Note: the PDK is modified. The flow below ran on IHP SG13G2 with a modified .lib file, in which the cells' delays, pin capacitances and power were randomly rescaled. The results are therefore not those of the original IHP SG13G2. The other PDK files (.lef, .gds, wire RC) are unchanged.

$ cat src/rtl/winograd_acc.sv
// winograd_acc: LANES parallel 3-tap convolutions sharing one filter, computed in
// Winograd F(2,3) form (4 multiplies per lane) and accumulated across input channels.
// Pipeline: S1 input registers, S2 transform + multiply, S3 accumulate, S4 output hold.
module winograd_acc #(
   parameter int DATA_W = 8,
   parameter int WGT_W  = 4,
   parameter int LANES  = 4,
   parameter int ACC_W  = 24
) (
   input  logic              clk_i,
   input  logic              rst_i,
   input  logic              signed_i,
   input  logic              in_valid_i,
   output logic              in_ready_o,
   input  logic              in_last_i,
   input  logic [DATA_W-1:0] data_i [LANES][4],
   input  logic [WGT_W-1:0]  wgt_i  [3],
   output logic              out_valid_o,
   input  logic              out_ready_i,
   output logic [ACC_W-1:0]  out_o  [LANES][2],
   output logic              ovf_o
);

   // Internal math width: ACC_W >= DATA_W+WGT_W+4 makes ACC_W+2 wide enough for the
   // 2x-scaled products and their three-term sums without any loss.
   localparam int MW = ACC_W + 2;

   logic advance;

   logic              s1_valid, s1_last, s1_signed;
   logic [DATA_W-1:0] s1_data [LANES][4];
   logic [WGT_W-1:0]  s1_wgt  [3];

   logic signed [MW-1:0] filt [4];
   logic signed [MW-1:0] dtr  [LANES][4];
   logic signed [MW-1:0] prod [LANES][4];

   logic                 s2_valid, s2_last, s2_signed;
   logic signed [MW-1:0] s2_prod [LANES][4];

   logic [ACC_W-1:0] contrib [LANES][2];
   logic [ACC_W:0]   sum_ext [LANES][2];
   logic             add_ovf;

   logic             s3_valid, s3_last, acc_load;
   logic [ACC_W-1:0] acc [LANES][2];

   function automatic logic signed [MW-1:0] ext_data(input logic [DATA_W-1:0] v, input logic sgn);
      return {{(MW-DATA_W){sgn & v[DATA_W-1]}}, v};
   endfunction

   function automatic logic signed [MW-1:0] ext_wgt(input logic [WGT_W-1:0] v, input logic sgn);
      return {{(MW-WGT_W){sgn & v[WGT_W-1]}}, v};
   endfunction

   // The whole pipeline stalls only when a finished result is waiting and not taken.
   assign advance    = !(out_valid_o && !out_ready_i);
   assign in_ready_o = advance;

   // S1 control: capture beat valid/last/sign; bubbles enter as invalid slots.
   always_ff @(posedge clk_i) begin
      if (rst_i) begin
         s1_valid  <= 1'b0;
         s1_last   <= 1'b0;
         s1_signed <= 1'b0;
      end else if (advance) begin
         s1_valid  <= in_valid_i;
         s1_last   <= in_last_i;
         s1_signed <= signed_i;
      end
   end

   // S1 datapath: operand registers, no reset needed since valid bits qualify them.
   always_ff @(posedge clk_i) begin
      if (advance) begin
         s1_data <= data_i;
         s1_wgt  <= wgt_i;
      end
   end

   // Filter transform scaled by 2 so the usual halves of g0+-g1+g2 stay integral.
   always_comb begin
      filt[0] = ext_wgt(s1_wgt[0], s1_signed) <<< 1;
      filt[1] = ext_wgt(s1_wgt[0], s1_signed) + ext_wgt(s1_wgt[1], s1_signed)
              + ext_wgt(s1_wgt[2], s1_signed);
      filt[2] = ext_wgt(s1_wgt[0], s1_signed) - ext_wgt(s1_wgt[1], s1_signed)
              + ext_wgt(s1_wgt[2], s1_signed);
      filt[3] = ext_wgt(s1_wgt[2], s1_signed) <<< 1;
   end

   // Data transform and the four element-wise multiplies per lane.
   always_comb begin
      for (int l = 0; l < LANES; l++) begin
         dtr[l][0] = ext_data(s1_data[l][0], s1_signed) - ext_data(s1_data[l][2], s1_signed);
         dtr[l][1] = ext_data(s1_data[l][1], s1_signed) + ext_data(s1_data[l][2], s1_signed);
         dtr[l][2] = ext_data(s1_data[l][2], s1_signed) - ext_data(s1_data[l][1], s1_signed);
         dtr[l][3] = ext_data(s1_data[l][1], s1_signed) - ext_data(s1_data[l][3], s1_signed);
         for (int k = 0; k < 4; k++) begin
            prod[l][k] = dtr[l][k] * filt[k];
         end
      end
   end

   // S2 control: product-stage valid/last/sign tracking.
   always_ff @(posedge clk_i) begin
      if (rst_i) begin
         s2_valid  <= 1'b0;
         s2_last   <= 1'b0;
         s2_signed <= 1'b0;
      end else if (advance) begin
         s2_valid  <= s1_valid;
         s2_last   <= s1_last;
         s2_signed <= s1_signed;
      end
   end

   // S2 datapath: product registers.
   always_ff @(posedge clk_i) begin
      if (advance) begin
         s2_prod <= prod;
      end
   end

   // Output transform with the exact divide-by-2, running sums and overflow detection.
   always_comb begin
      add_ovf = 1'b0;
      for (int l = 0; l < LANES; l++) begin
         contrib[l][0] = ACC_W'((s2_prod[l][0] + s2_prod[l][1] + s2_prod[l][2]) >>> 1);
         contrib[l][1] = ACC_W'((s2_prod[l][1] - s2_prod[l][2] - s2_prod[l][3]) >>> 1);
         for (int e = 0; e < 2; e++) begin
            sum_ext[l][e] = {1'b0, acc[l][e]} + {1'b0, contrib[l][e]};
            if (s2_signed) begin
               if ((acc[l][e][ACC_W-1] == contrib[l][e][ACC_W-1]) &&
                   (sum_ext[l][e][ACC_W-1] != acc[l][e][ACC_W-1])) begin
                  add_ovf = 1'b1;
               end
            end else if (sum_ext[l][e][ACC_W]) begin
               add_ovf = 1'b1;
            end
         end
      end
   end

   // S3: load on the first beat of an accumulation, add afterwards; overflow is sticky.
   always_ff @(posedge clk_i) begin
      if (rst_i) begin
         s3_valid <= 1'b0;
         s3_last  <= 1'b0;
         acc_load <= 1'b1;
         ovf_o    <= 1'b0;
         for (int l = 0; l < LANES; l++) begin
            for (int e = 0; e < 2; e++) begin
               acc[l][e] <= '0;
            end
         end
      end else if (advance) begin
         s3_valid <= s2_valid;
         s3_last  <= s2_last;
         if (s2_valid) begin
            acc_load <= s2_last;
            if (!acc_load && add_ovf) begin
               ovf_o <= 1'b1;
            end
            for (int l = 0; l < LANES; l++) begin
               for (int e = 0; e < 2; e++) begin
                  acc[l][e] <= acc_load ? contrib[l][e] : sum_ext[l][e][ACC_W-1:0];
               end
            end
         end
      end
   end

   // S4: hold the finished sum until taken; a new one may replace it in the drain cycle.
   always_ff @(posedge clk_i) begin
      if (rst_i) begin
         out_valid_o <= 1'b0;
         for (int l = 0; l < LANES; l++) begin
            for (int e = 0; e < 2; e++) begin
               out_o[l][e] <= '0;
            end
         end
      end else if (advance) begin
         out_valid_o <= s3_valid && s3_last;
         if (s3_valid && s3_last) begin
            out_o <= acc;
         end
      end
   end

endmodule

$ cat config.mk
export PLATFORM = ihp-sg13g2
export DESIGN_NAME = winograd_acc
export DESIGN_NICKNAME = d
export VERILOG_FILES = /design/src/rtl/winograd_acc.sv
export SDC_FILE = /design/constraint.sdc
export NUM_CORES = 2
export LEC_CHECK = 0
export BUFFER_PORTS_ARGS = -buffer_cell sg13g2_buf_2
export CAP_MARGIN = 10
export CORE_ASPECT_RATIO = 1.75
export CORE_MARGIN = 30
export CORE_UTILIZATION = 25
export DETAILED_ROUTE_END_ITERATION = 16
export LIB_FILES = /design/modified/sg13g2_stdcell_typ_1p20V_25C.lib
export MAX_ROUTING_LAYER = Metal4
export SETUP_SLACK_MARGIN = 0.1
export SYNTH_ARGS = -nofsm -noshare
export SYNTH_HDL_FRONTEND = slang
export SYNTH_SLANG_ARGS = --single-unit
$ cat constraint.sdc
create_clock -name clk_i -period 7.7 [get_ports clk_i]
set_clock_uncertainty 0.05 [all_clocks]
set_input_delay 1.155 -clock clk_i [delete_from_list [all_inputs] [get_ports clk_i]]
set_output_delay 1.155 -clock clk_i [all_outputs]
set_load 0.005 [all_outputs]
$ cat ihp-sg13g2_excerpts/config.mk
# From ihp-sg13g2/config.mk (excerpt)
# A value set with ?= is a default, which the design's own settings replace.
export DONT_USE_CELLS += \
sg13g2_lgcp_1 \
sg13g2_sighold \
sg13g2_slgcp_1 \
sg13g2_dfrbp_2
export IO_PLACER_V ?= Metal2
export IO_PLACER_H ?= Metal3
export MIN_ROUTING_LAYER    ?= Metal2
export MAX_ROUTING_LAYER    ?= Metal5
$ cat ihp-sg13g2_excerpts/tech.lef
# From ihp-sg13g2/lef/sg13g2_tech.lef (excerpt)
LAYER Metal2
  TYPE ROUTING ;
  DIRECTION VERTICAL ;
  PITCH 0.48 ;
  WIDTH 0.20 ;
END Metal2
LAYER Metal3
  TYPE ROUTING ;
  DIRECTION HORIZONTAL ;
  PITCH 0.42 ;
  WIDTH 0.20 ;
END Metal3
LAYER Metal4
  TYPE ROUTING ;
  DIRECTION VERTICAL ;
  PITCH 0.48 ;
  WIDTH 0.20 ;
END Metal4
LAYER Metal5
  TYPE ROUTING ;
  DIRECTION HORIZONTAL ;
  PITCH 0.42 ;
  WIDTH 0.20 ;
END Metal5
# From ihp-sg13g2/lef/sg13g2_stdcell.lef (excerpt)
SITE CoreSite
  CLASS CORE ;
  SIZE 0.48 BY 3.78 ;
END CoreSite
$ cat ihp-sg13g2_excerpts/setRC.tcl
# From ihp-sg13g2/setRC.tcl (excerpt)
# Resistance in kohm and capacitance in pF, per um of wire. Final timing uses extracted values instead.
set_layer_rc -layer Metal2 -resistance 2.53519E-03 -capacitance 1.69121E-04
set_layer_rc -layer Metal3 -resistance 1.54329E-03 -capacitance 1.82832E-04
set_layer_rc -layer Metal4 -resistance 6.31424E-04 -capacitance 1.66454E-04
set_layer_rc -layer Metal5 -resistance 6.84051E-04 -capacitance 8.57431E-05
set_wire_rc -signal -resistance 2.07259E-03 -capacitance 1.73072E-04
set_wire_rc -clock -resistance 2.48603E-03 -capacitance 1.44812E-04
$ cat ihp-sg13g2_excerpts/modified/cells.lib
/* Modified .lib (not the original IHP SG13G2 values) */
/* Excerpt of the modified library that the flow read. It holds, for a selection of cell families,
   the type with the most total area after synthesis. Some cells of the worst setup path after
   layout are included. Some of that path's arcs have their delay table, with only the index points
   near the path's slews and loads. Of an arc's conditions, only those that set its delay on the
   path are kept. Further tables are examples, with their first few index points only. Other cells,
   attributes and tables are omitted. */
/* /design/modified/sg13g2_stdcell_typ_1p20V_25C.lib (modified) */
library (sg13g2_stdcell_typ_1p20V_25C) {
  delay_model : table_lookup;
  capacitive_load_unit (1,pf);
  leakage_power_unit : "1pW";
  time_unit : "1ns";
  voltage_unit : "1V";
  input_threshold_pct_fall : 50;
  input_threshold_pct_rise : 50;
  nom_voltage : 1.2;
  output_threshold_pct_fall : 50;
  output_threshold_pct_rise : 50;
  slew_lower_threshold_pct_fall : 20;
  slew_lower_threshold_pct_rise : 20;
  slew_upper_threshold_pct_fall : 80;
  slew_upper_threshold_pct_rise : 80;
  power_lut_template (POWER_7x7ds1) {
    variable_1 : input_transition_time;
    variable_2 : total_output_net_capacitance;
  }
  lu_table_template (TIMING_DELAY_7x7ds1) {
    variable_1 : input_net_transition;
    variable_2 : total_output_net_capacitance;
  }
  power_lut_template (passive_POWER_7x1ds1) {
    variable_1 : input_transition_time;
  }
  cell (sg13g2_a21oi_1) {
    area : 9.072;
    cell_leakage_power : 271.31;
    pin (Y) {
      direction : "output";
      function : "!((A1*A2)+B1)";
    }
    pin (A1) {
      direction : "input";
      capacitance : 0.00427977;
    }
    pin (A2) {
      direction : "input";
      capacitance : 0.00433028;
    }
    pin (B1) {
      direction : "input";
      capacitance : 0.00408717;
    }
  }
  cell (sg13g2_a22oi_1) {
    area : 10.8486;
    pin (Y) {
      direction : "output";
      function : "!((A1*A2)+(B1*B2))";
      timing () {
        related_pin : "A2";
        timing_sense : negative_unate;
        timing_type : combinational;
        when : "(A1 * B1)";
        cell_rise (TIMING_DELAY_7x7ds1) {
          index_1 ("0.0186, 0.0966, 0.174");
          index_2 ("0.001, 0.0234");
          values ( \
            "0.0706001, 0.220995", \
            "0.105153, 0.259844", \
            "0.126783, 0.292454" \
          );
        }
      }
    }
    pin (A1) {
      direction : "input";
      capacitance : 0.00440713;
    }
    pin (A2) {
      direction : "input";
      capacitance : 0.00439588;
    }
    pin (B1) {
      direction : "input";
      capacitance : 0.00431378;
    }
    pin (B2) {
      direction : "input";
      capacitance : 0.00428185;
    }
  }
  cell (sg13g2_and2_1) {
    area : 9.072;
    cell_leakage_power : 199.535;
    pin (X) {
      direction : "output";
      function : "(A*B)";
      timing () {
        related_pin : "A";
        timing_sense : positive_unate;
        timing_type : combinational;
        cell_rise (TIMING_DELAY_7x7ds1) {
          index_1 ("0.0186, 0.0966, 0.174");
          index_2 ("0.001, 0.0234, 0.039");
          values ( \
            "0.0841978, 0.171554, 0.227057", \
            "0.125079, 0.213671, 0.269077", \
            "0.151906, 0.241548, 0.297241" \
          );
        }
      }
    }
    pin (A) {
      direction : "input";
      capacitance : 0.00363586;
    }
    pin (B) {
      direction : "input";
      capacitance : 0.00362665;
    }
  }
  cell (sg13g2_buf_1) {
    area : 7.2576;
    cell_leakage_power : 204.086;
    pin (X) {
      direction : "output";
      function : "A";
    }
    pin (A) {
      direction : "input";
      capacitance : 0.00221812;
    }
  }
  cell (sg13g2_buf_8) {
    area : 23.5872;
    pin (X) {
      direction : "output";
      function : "A";
      timing () {
        related_pin : "A";
        timing_sense : positive_unate;
        timing_type : combinational;
        cell_rise (TIMING_DELAY_7x7ds1) {
          index_1 ("0.0966, 0.174, 0.3294");
          index_2 ("0.001, 0.1872");
          values ( \
            "0.109604, 0.196203", \
            "0.138383, 0.22728", \
            "0.179997, 0.274116" \
          );
        }
      }
    }
    pin (A) {
      direction : "input";
      capacitance : 0.00839446;
    }
  }
  cell (sg13g2_dfrbpq_1) {
    area : 48.9888;
    cell_leakage_power : 867.877;
    pin (Q) {
      direction : "output";
      function : "IQ";
      timing () {
        related_pin : "CLK";
        timing_sense : non_unate;
        timing_type : rising_edge;
        cell_rise (TIMING_DELAY_7x7ds1) {
          index_1 ("0.0186, 0.0966");
          index_2 ("0.0234, 0.039, 0.0648");
          values ( \
            "0.352274, 0.421146, 0.53542", \
            "0.412926, 0.481983, 0.595687" \
          );
        }
      }
    }
    pin (CLK) {
      direction : "input";
      capacitance : 0.00371137;
      internal_power () {
        rise_power (passive_POWER_7x1ds1) {
          index_1 ("0.0186, 0.0966");
          values ( \
            "0.00706995, 0.00682272" \
          );
        }
      }
    }
    pin (D) {
      direction : "input";
      capacitance : 0.00190229;
    }
    pin (RESET_B) {
      direction : "input";
      capacitance : 0.00681612;
    }
    ff (IQ,IQN) {
      clear : "RESET_B'";
      clocked_on : "CLK";
      next_state : "D";
    }
  }
  cell (sg13g2_inv_1) {
    area : 5.4432;
    cell_leakage_power : 153.098;
    pin (Y) {
      direction : "output";
      function : "!(A)";
      timing () {
        related_pin : "A";
        timing_sense : negative_unate;
        timing_type : combinational;
        cell_rise (TIMING_DELAY_7x7ds1) {
          index_1 ("0.0186, 0.0966");
          index_2 ("0.001, 0.0234");
          values ( \
            "0.0255002, 0.105272", \
            "0.0493934, 0.15795" \
          );
        }
      }
    }
    pin (A) {
      direction : "input";
      capacitance : 0.00344094;
    }
  }
  cell (sg13g2_mux2_1) {
    area : 18.144;
    cell_leakage_power : 620.774;
    pin (X) {
      direction : "output";
      function : "(!S*A0)+(S*A1)";
      timing () {
        related_pin : "A0";
        timing_sense : positive_unate;
        timing_type : combinational;
        cell_rise (TIMING_DELAY_7x7ds1) {
          index_1 ("0.0186, 0.0966, 0.174");
          index_2 ("0.001, 0.0234");
          values ( \
            "0.142305, 0.26951", \
            "0.206274, 0.334077", \
            "0.249804, 0.379216" \
          );
        }
      }
    }
    pin (A0) {
      direction : "input";
      capacitance : 0.00333666;
    }
    pin (A1) {
      direction : "input";
      capacitance : 0.00346153;
    }
    pin (S) {
      direction : "input";
      capacitance : 0.00606037;
    }
  }
  cell (sg13g2_nand2_1) {
    area : 7.2576;
    cell_leakage_power : 189.302;
    pin (Y) {
      direction : "output";
      function : "!(A*B)";
      internal_power () {
        related_pin : "B";
        rise_power (POWER_7x7ds1) {
          index_1 ("0.0186, 0.0966");
          index_2 ("0.001, 0.0234");
          values ( \
            "0.00163043, 0.00175375", \
            "0.00150292, 0.00163996" \
          );
        }
      }
    }
    pin (A) {
      direction : "input";
      capacitance : 0.00412688;
    }
    pin (B) {
      direction : "input";
      capacitance : 0.00425871;
    }
  }
  cell (sg13g2_nand2b_1) {
    area : 9.072;
    pin (Y) {
      direction : "output";
      function : "!(!A_N*B)";
      timing () {
        related_pin : "B";
        timing_sense : negative_unate;
        timing_type : combinational;
        cell_fall (TIMING_DELAY_7x7ds1) {
          index_1 ("0.0966, 0.174");
          index_2 ("0.001, 0.0234");
          values ( \
            "0.108881, 0.298979", \
            "0.134258, 0.353919" \
          );
        }
      }
    }
    pin (A_N) {
      direction : "input";
      capacitance : 0.00320632;
    }
    pin (B) {
      direction : "input";
      capacitance : 0.00432628;
    }
  }
  cell (sg13g2_nor2_1) {
    area : 7.2576;
    cell_leakage_power : 178.286;
    pin (Y) {
      direction : "output";
      function : "!(A+B)";
    }
    pin (A) {
      direction : "input";
      capacitance : 0.00422655;
    }
    pin (B) {
      direction : "input";
      capacitance : 0.00405749;
    }
  }
  cell (sg13g2_nor3_1) {
    area : 9.072;
    pin (Y) {
      direction : "output";
      function : "!(A+B+C)";
      timing () {
        related_pin : "B";
        timing_sense : negative_unate;
        timing_type : combinational;
        cell_fall (TIMING_DELAY_7x7ds1) {
          index_1 ("0.0966, 0.174, 0.3294");
          index_2 ("0.0234, 0.039, 0.0648");
          values ( \
            "0.159205, 0.205396, 0.277807", \
            "0.204729, 0.258831, 0.337567", \
            "0.273298, 0.342351, 0.438016" \
          );
        }
      }
    }
    pin (A) {
      direction : "input";
      capacitance : 0.00418526;
    }
    pin (B) {
      direction : "input";
      capacitance : 0.00420094;
    }
    pin (C) {
      direction : "input";
      capacitance : 0.00402928;
    }
  }
  cell (sg13g2_o21ai_1) {
    area : 9.072;
    cell_leakage_power : 319.133;
    pin (Y) {
      direction : "output";
      function : "!((A1+A2)*B1)";
      timing () {
        related_pin : "A2";
        timing_sense : negative_unate;
        timing_type : combinational;
        cell_fall (TIMING_DELAY_7x7ds1) {
          index_1 ("0.0966, 0.174");
          index_2 ("0.001, 0.0234, 0.039");
          values ( \
            "0.0719504, 0.194052, 0.268821", \
            "0.086562, 0.2273, 0.305612" \
          );
        }
      }
    }
    pin (A1) {
      direction : "input";
      capacitance : 0.00455159;
    }
    pin (A2) {
      direction : "input";
      capacitance : 0.00450981;
    }
    pin (B1) {
      direction : "input";
      capacitance : 0.004333;
    }
  }
  cell (sg13g2_or2_1) {
    area : 9.072;
    cell_leakage_power : 280.344;
    pin (X) {
      direction : "output";
      function : "(A+B)";
    }
    pin (A) {
      direction : "input";
      capacitance : 0.00269094;
    }
    pin (B) {
      direction : "input";
      capacitance : 0.00250386;
    }
  }
  cell (sg13g2_or4_1) {
    area : 14.5152;
    pin (X) {
      direction : "output";
      function : "(A+B+C+D)";
      timing () {
        related_pin : "D";
        timing_sense : positive_unate;
        timing_type : combinational;
        cell_fall (TIMING_DELAY_7x7ds1) {
          index_1 ("0.0186, 0.0966");
          index_2 ("0.001, 0.0234, 0.039");
          values ( \
            "0.236405, 0.382098, 0.452483", \
            "0.279848, 0.426135, 0.495882" \
          );
        }
      }
    }
    pin (A) {
      direction : "input";
      capacitance : 0.00282076;
    }
    pin (B) {
      direction : "input";
      capacitance : 0.00272189;
    }
    pin (C) {
      direction : "input";
      capacitance : 0.00268619;
    }
    pin (D) {
      direction : "input";
      capacitance : 0.0025967;
    }
  }
  cell (sg13g2_tiehi) {
    area : 7.2576;
    cell_leakage_power : 107.422;
    pin (L_HI) {
      direction : "output";
      function : "1";
    }
  }
  cell (sg13g2_xnor2_1) {
    area : 14.5152;
    cell_leakage_power : 239.563;
    pin (Y) {
      direction : "output";
      function : "!(A^B)";
      timing () {
        related_pin : "A";
        timing_sense : non_unate;
        timing_type : combinational;
        cell_rise (TIMING_DELAY_7x7ds1) {
          index_1 ("0.174, 0.3294");
          index_2 ("0.0234, 0.039, 0.0648");
          values ( \
            "0.443461, 0.607397, 0.875446", \
            "0.531922, 0.706388, 0.979711" \
          );
        }
      }
      internal_power () {
        related_pin : "B";
        rise_power (POWER_7x7ds1) {
          index_1 ("0.0186, 0.0966");
          index_2 ("0.001, 0.0234, 0.039");
          values ( \
            "0.00803421, 0.00800082, 0.00781854", \
            "0.00769364, 0.00785287, 0.00781418" \
          );
        }
      }
    }
    pin (A) {
      direction : "input";
      capacitance : 0.00618397;
    }
    pin (B) {
      direction : "input";
      capacitance : 0.00559714;
    }
  }
}
The following results are with the modified .lib, not the original.
# Yosys cells after proc, flatten, opt, wreduce, memory -nomap -nowiden

Cells that the tools add are included.

Flip-flop bits (word level): 791
Input port bits: 146
Output and inout bits: 195

$add $sub $neg: 44
$mul: 16
Equal/unequal tests: 16
Mux-type cells: 32
Bitwise logic cells: 20
Reduce and logical (&&, ||, !) cells: 17

Operator list:

| kind                                           | number |
|---|---|
| 24-bit by 24-bit adder with 25-bit output      | 8 |
| 24-bit two-way mux                             | 8 |
| 10-bit by 7-bit multiplier with 17-bit output  | 8 |
| 10-bit by 5-bit multiplier with 15-bit output  | 8 |
| 9-bit by 9-bit subtractor with 10-bit output   | 12 |
| 18-bit by 17-bit adder with 19-bit output      | 4 |
| 18-bit by 16-bit subtractor with 19-bit output | 4 |
| 16-bit by 17-bit adder with 18-bit output      | 4 |
| 17-bit by 17-bit subtractor with 18-bit output | 4 |
| 9-bit by 9-bit adder with 10-bit output        | 4 |
| 1-bit two-way mux                              | 24 |
| 1-bit AND                                      | 19 |
| 6-bit by 5-bit adder with 7-bit output         | 2 |
| 1-bit logical AND                              | 11 |
| 1-bit equality test                            | 8 |
| 1-bit != test                                  | 8 |
| 5-bit by 5-bit adder with 6-bit output         | 1 |
| 5-bit by 5-bit subtractor with 6-bit output    | 1 |
| 2-bit AND reduction                            | 2 |
| 1-bit zero test                                | 3 |
| 3-bit AND reduction                            | 1 |
| 1-bit NOT                                      | 1 |

# Depth between registers and ports, before layout

Depth in word-level cells: 23
Gate-level depth with buffers: 35
Mapped depth without buffers: 23

# Worst setup path after synthesis

OpenSTA, ideal clock, no wires.

Path kind: register -> register
From: reg s1_wgt[5] in the netlist's numbering
To: reg s2_prod[273] in the netlist's numbering
Arrival time: 6.534 ns
Required time: 7.436 ns
Setup slack: 0.902 ns
Cell stages (with the launch flop): 32
Clock period less this slack: 6.798 ns
Cells stage by stage: dfrbpq_1 -> buf_2 -> xnor2_1 -> xnor2_1 -> buf_2 -> a22oi_1 -> buf_2 -> or3_1 -> buf_2 -> a21oi_1 -> buf_2 -> nor2_1 -> xor2_1 -> xnor2_1 -> xnor2_1 -> xnor2_1 -> buf_2 -> nand3b_1 -> nand3_1 -> xnor2_1 -> buf_2 -> o21ai_1 -> nand4_1 -> buf_4 -> o21ai_1 -> nand4_1 -> nand2_1 -> o21ai_1 -> o21ai_1 -> xor2_1 -> mux2_1 -> mux2_1

Cells in the longest elaborated chain, start to end: 3

Ends and longest elaborated chain:

| what                                          | RTL line | RTL |
|---|---|---|
| start: declaration                            | 32       | `logic [WGT_W-1:0] s1_wgt [3];` |
| start signal: assignment                      | 77       | `s1_wgt <= wgt_i;` |
| 5-bit by 5-bit adder with 6-bit output        | 84       | `filt[1] = ext_wgt(s1_wgt[0], s1_signed) + ext_wgt(s1_wgt[1], s1_signed)` |
| 6-bit by 5-bit adder with 7-bit output        | 85       | `+ ext_wgt(s1_wgt[2], s1_signed);` |
| 10-bit by 7-bit multiplier with 17-bit output | 99       | `prod[l][k] = dtr[l][k] * filt[k];` |
| end signal: assignment                        | 120      | `s2_prod <= prod;` |
| end: declaration                              | 39       | `logic signed [MW-1:0] s2_prod [LANES][4];` |

Every way passes these cells.
A chain may end at the register's enable or synchronous reset.

# Worst setup path after layout

From: reg s2_prod[136] in the netlist's numbering
To: reg ovf_o

Cells in the longest elaborated chain, start to end: 14
Elaborated cells between the ends (all ways): 25

Ends and longest elaborated chain:

| what                                                                                              | RTL line | RTL |
|---|---|---|
| parallel branches: the longest is 7 deep, another holds 24-bit by 24-bit adder with 25-bit output | n/a      |  |
| 1-bit two-way mux (*)                                                                             | 132      | `if (s2_signed) begin` |
| 1-bit two-way mux (on tied branches)                                                              | 137, 133 |  |
| 1-bit two-way mux (*)                                                                             | 132      |  |
| 1-bit two-way mux (on tied branches)                                                              | 137, 133 |  |
| 1-bit two-way mux (*)                                                                             | 132      |  |
| 1-bit logical AND (*)                                                                             | 161      | `if (!acc_load && add_ovf) begin` |
| 3-bit AND reduction (no source line) (*)                                                          | n/a      |  |
| end signal: assignment                                                                            | 150      | `ovf_o <= 1'b0;` |
| end signal: assignment                                                                            | 162      | `ovf_o <= 1'b1;` |
| end: declaration                                                                                  | 21       | `output logic ovf_o` |

Mark *: on every way between the ends.

# Use of the excerpt's cells after synthesis

Instances and area:

| cell type                     | number | area (um^2) |
|---|---|---|
| dfrbpq_1                      | 755    | 36986.5 |
| xnor2_1                       | 1333   | 19348.8 |
| nand2_1                       | 1996   | 14486.2 |
| o21ai_1                       | 1588   | 14406.3 |
| a21oi_1                       | 1564   | 14188.6 |
| buf_1                         | 1832   | 13295.9 |
| nor2_1                        | 1628   | 11815.4 |
| nor3_1                        | 478    | 4336.4 |
| a22oi_1                       | 384    | 4165.9 |
| mux2_1                        | 212    | 3846.5 |
| nand2b_1                      | 385    | 3492.7 |
| and2_1                        | 332    | 3011.9 |
| inv_1                         | 467    | 2542.0 |
| or2_1                         | 250    | 2268.0 |
| or4_1                         | 39     | 566.1 |
| buf_8                         | 4      | 94.3 |
| tiehi                         | 1      | 7.3 |
| types not in the excerpt (19) | 2623   | 30835.7 |
| all cells                     | 15871  | 179694.5 |

# Slew, load and delay along the final worst setup path

Extracted parasitics: loads include the wires, and delays are computed at the effective capacitance, not at the whole load.

Path kind: register -> register
Launch clock arrival: 0.5294 ns

Arcs:

| cell type      | arc      | edge in and out | wire delay to the input (ns) | input slew (ns) | load (pF) | cell delay (ns) | arrival at the output (ns) |
|---|---|---|---|---|---|---|---|
| dfrbpq_1       | CLK to Q | rise to rise    | 0.0000                       | 0.0414          | 0.0319    | 0.4074          | 0.9368 |
| xor2_1         | A to X   | rise to rise    | 0.0005                       | 0.2144          | 0.0140    | 0.3958          | 1.3330 |
| xnor2_1        | A to Y   | rise to rise    | 0.0001                       | 0.2822          | 0.0280    | 0.5552          | 1.8884 |
| o21ai_1        | B1 to Y  | rise to fall    | 0.0003                       | 0.4846          | 0.0061    | 0.1510          | 2.0396 |
| a22oi_1        | B1 to Y  | fall to rise    | 0.0001                       | 0.1273          | 0.0067    | 0.1520          | 2.1917 |
| nand2b_1       | B to Y   | rise to fall    | 0.0000                       | 0.1228          | 0.0157    | 0.2488          | 2.4406 |
| a221oi_1       | A2 to Y  | fall to rise    | 0.0003                       | 0.1972          | 0.0155    | 0.3531          | 2.7940 |
| o21ai_1        | A1 to Y  | rise to fall    | 0.0004                       | 0.2938          | 0.0208    | 0.2613          | 3.0557 |
| o21ai_1        | A2 to Y  | fall to rise    | 0.0003                       | 0.1969          | 0.0169    | 0.2792          | 3.3352 |
| a22oi_1        | B1 to Y  | rise to fall    | 0.0002                       | 0.2444          | 0.0110    | 0.1730          | 3.5084 |
| buf_1          | A to X   | fall to fall    | 0.0001                       | 0.1515          | 0.0509    | 0.2554          | 3.7639 |
| xnor2_1        | B to Y   | fall to fall    | 0.0008                       | 0.1900          | 0.0047    | 0.2581          | 4.0228 |
| [4 not listed] | n/a      | n/a             | n/a                          | n/a             | n/a       | n/a             | n/a |
| or4_1          | C to X   | fall to fall    | 0.0001                       | 0.1321          | 0.0050    | 0.3651          | 5.1231 |
| a22oi_1        | A2 to Y  | fall to rise    | 0.0000                       | 0.0805          | 0.0120    | 0.1732          | 5.2963 |
| buf_8          | A to X   | rise to rise    | 0.0002                       | 0.2134          | 0.0330    | 0.1641          | 5.4606 |
| a21oi_1        | A2 to Y  | rise to fall    | 0.0012                       | 0.0441          | 0.0188    | 0.1498          | 5.6117 |
| nor2_2         | B to Y   | fall to rise    | 0.0002                       | 0.2464          | 0.0322    | 0.2752          | 5.8870 |
| buf_1          | A to X   | rise to rise    | 0.0003                       | 0.2330          | 0.0427    | 0.2766          | 6.1639 |
| nor3_1         | B to Y   | rise to fall    | 0.0009                       | 0.2103          | 0.0328    | 0.2549          | 6.4196 |
| a21o_1         | A1 to X  | fall to fall    | 0.0011                       | 0.1871          | 0.0045    | 0.1780          | 6.5987 |
| or4_1          | D to X   | fall to fall    | 0.0000                       | 0.0383          | 0.0254    | 0.4017          | 7.0004 |
| or4_1          | A to X   | fall to fall    | 0.0009                       | 0.1845          | 0.0054    | 0.4208          | 7.4222 |
| o21ai_1        | A2 to Y  | fall to rise    | 0.0000                       | 0.0822          | 0.0081    | 0.1539          | 7.5761 |
| o21ai_1        | A2 to Y  | rise to fall    | 0.0001                       | 0.1383          | 0.0038    | 0.0965          | 7.6728 |

Arrival time: 7.6728 ns
Required time: 7.9391 ns
Setup slack: 0.2663 ns

The following results are with the modified .lib, not the original.
==> metrics <==
WP buf/inv=4; Clock H-tree levels=4; Post-DP HPWL=472 mm; Slew Viols, Final=0; Int Pwr=17.7 mW; area grow syn2layout=9.89%; crit path max fanout=8; status=finished clean; port bufs=340; Clock Latency Late Sink=0.53 ns; commonest cells after routing, fill and taps aside=buf_1, nand2_1, nor2_1; Tap Count=0; Max Cap Viol=0; Setup-failing EPs final=0; Initial Util=25.1%; first-pass GRT wire length=roughly 800 mm; max-fanout violation count=0; Post-Syn Area=180000 µm²; CP required=7.94 ns; RSZ-0062 raised after global routing=yes; highest routed layer=Metal4; worst endpoint data arrival time=7.67 ns; vias in the first global route=between 100k and 150k; Worst path max stage delay=0.56 ns; CTS tree=done; per-cell routed wire length=31.8 µm; Metal4 wire length=65.7 mm; antenna viol nets, final=0; Gate power share=79.5%; register share of total power=13.0%; CP top delay family=compound AO/OA/AOI/OAI gates; Setup TNS=0 ns; post-layout min period=7.43 ns; fmax=between 0.1 and 0.15 GHz; sw frac=57.5%; Final Hold Viols=0; commonest non-fill, non-tap cell in the layout=buf_1; mean area per synthesized cell=11.3 µm²; I/O pin cnt=roughly 340; area of the core=716000 µm²; WL Metal2=281 mm; TritonCTS Sinks=755; Die Height=1.18 mm; initial antenna violation count=8; synthesized flop and latch total=755; CP endpoint kind=flip-flop; die boundary width=701 µm; Clock Power Share=7.5%; Warnings, synthesis=1; utilization after layout=27.6%; Area after DPL=188000 µm²; Metal3 WL=around 210 mm; Worst-Margin Slew=1.02 ns; sequential element share of the synthesized area=about a fifth; Hold/Removal Path Class=reg -> reg; period utilization=a little over nine tenths; relative slew slack=59.4%; placer congestion estimate=between 0.7 and 0.8; DR pass1 iterations=5; Max clock buf depth=4; Mapped Cells=15900; crit path kind=reg -> reg; R2R Setup Slk=0.27 ns; NetSw=23.9 mW; Cell variety after synth=36; vias=115000; CTS clk-pin slew, worst paths=0.04 ns; DR iter-0 viols=9844; final layout net count=between 15000 and 20000; crit path max-delay cell type=xnor2_1; static leakage=61300 nW; Most used DFF post-synth=dfrbpq_1; Critical Path Source Type=flip-flop; largest net degree at the start of global routing=9; routed wire length=roughly 560 mm; Vias/cell=6.60; share of layout cells above drive strength 1=5.16%; GR Overflow Total=0; Final Cell Area=197000 µm²; fillers=50300; root buffer cell=buf_16; Num CTS Buffers=120; DRC=0; row count=296; most used cell, CP=o21ai_1; die area=about 830000 µm²; Cell Pwr Density=211 nW/µm²; Peak VDD IR=17.9 mV; Tot GR Track Use=11.3%
## logic make-up after synthesis
group / Yosys count / share of synthesized area, %
buffers and inverters: 2441 / 9.61
XOR/XNOR: 1778 / 14.4
AO/OA/AOI/OAI: 4183 / 23.1
multiplexers: 212 / 2.14
AND/OR/NAND/NOR: 6501 / 30.2
other: 1 / 0.00404
flip-flops: 755 / 20.6
## layer usage
| layer | track usage [%] | vias up |
|---|---|---|
| Metal1 | - | 56100 |
| Metal2 | 21.7 | 52600 |
| Metal3 | 11.0 | 6576 |
| Metal4 | 1.11 | 0 |
| Metal5 | - | - |
## cell usage after synthesis (15+ instances only)
cell type  number  share of area [%]
buf_4          15               0.12
or2_1         250                1.3
a221oi_1      264                2.1
a21o_1        382                2.7
a22oi_1       384                2.3
mux2_1        212                2.1
and3_1         97               0.69
nor3_1        478                2.4
nor4_1        152               0.92
buf_2         123               0.62
and2_1        332                1.7
nand3b_1       52               0.37
o21ai_1      1588                8.0
nand2b_1      385                1.9
dfrbpq_1      755                 21
and4_1         44               0.36
nand3_1       489                2.5
nand4_1       171                1.0
xnor2_1      1333                 11
nor2_1       1628                6.6
or3_1          77               0.54
nand2_1      1996                8.1
or4_1          39               0.32
inv_1         467                1.4
xor2_1        445                3.6
a21oi_1      1564                7.9
buf_1        1832                7.4
nor2b_1       297                1.5
## timing repair
action	4_1_cts	5_1_grt
hold buffers	0	0
pin swaps	59	194
setup buffers	102	327
resized for setup	12	86
endpoints found under the setup margin	85	112
## area by class of cell
cell class / count / area (µm²) / share of cell area (%)
inverters: 467 / 2550 / 1.29
multi-input cells: 12700 / 126000 / 63.7
clock inverters: 1 / 10.9 / 0.00551
tie cells: 755 / 5480 / 2.77
flip-flops and latches: 755 / 37000 / 18.7
repair buffers: 2676 / 21100 / 10.7
clock buffers: 122 / 5510 / 2.79
diodes: 3 / 16.3 / 0.00827
## registers in the layout, summed over array words and instances, names as in the netlist, 4 cells and up
signal	cells
out_o	192
filt	8
s1_wgt	4
s2_prod	220
s1_data	128
acc	192
## worst min-delay path, cell delays in order, from the launching register on
cell	delay, ns
dfrbpq_1	0.28
nand2_1	0.09
o21ai_1	0.06
## path summary, 6_finish.rpt
path / start / end / depth (start not counted)
worst min-delay path: s2_prod[347]$_DFFE_PN_ / s2_prod[347]$_DFFE_PN_ / 2
worst min register to register: s2_prod[347]$_DFFE_PN_ / s2_prod[347]$_DFFE_PN_ / 2
worst max register to register: s2_prod[136]$_DFFE_PN_ / ovf_o$_SDFFE_PP0P_ / 27
worst max-delay path: s2_prod[136]$_DFFE_PN_ / ovf_o$_SDFFE_PP0P_ / 27
## stage by stage
stage / hold WS [ns] / power [mW] / setup slack (ns) / std cells
final: 0.443 / 41.7 / 0.266 / 17500
after detailed placement: 0.431 / 36.5 / -0.855 / 16900
after global routing: 0.464 / 45.2 / -0.205 / 17500
after floorplan: 0.415 / 29.5 / 0.902 / 16600
after global placement: 0.418 / 35.9 / -0.686 / 16900
after CTS: 0.445 / 40.0 / -0.105 / 17100
## power groups by stage
stage	Combinational (mW)	Sequential, mW	Clock [mW]
2_1_floorplan	25.1	4.44	0
3_3_place_gp	30.4	5.44	0
3_5_place_dp	31.1	5.47	0
4_1_cts	31.5	5.44	3.10
5_1_grt	36.3	5.56	3.26
6_report	33.1	5.42	3.12
Note: power is estimated with default switching activity, not from simulation.
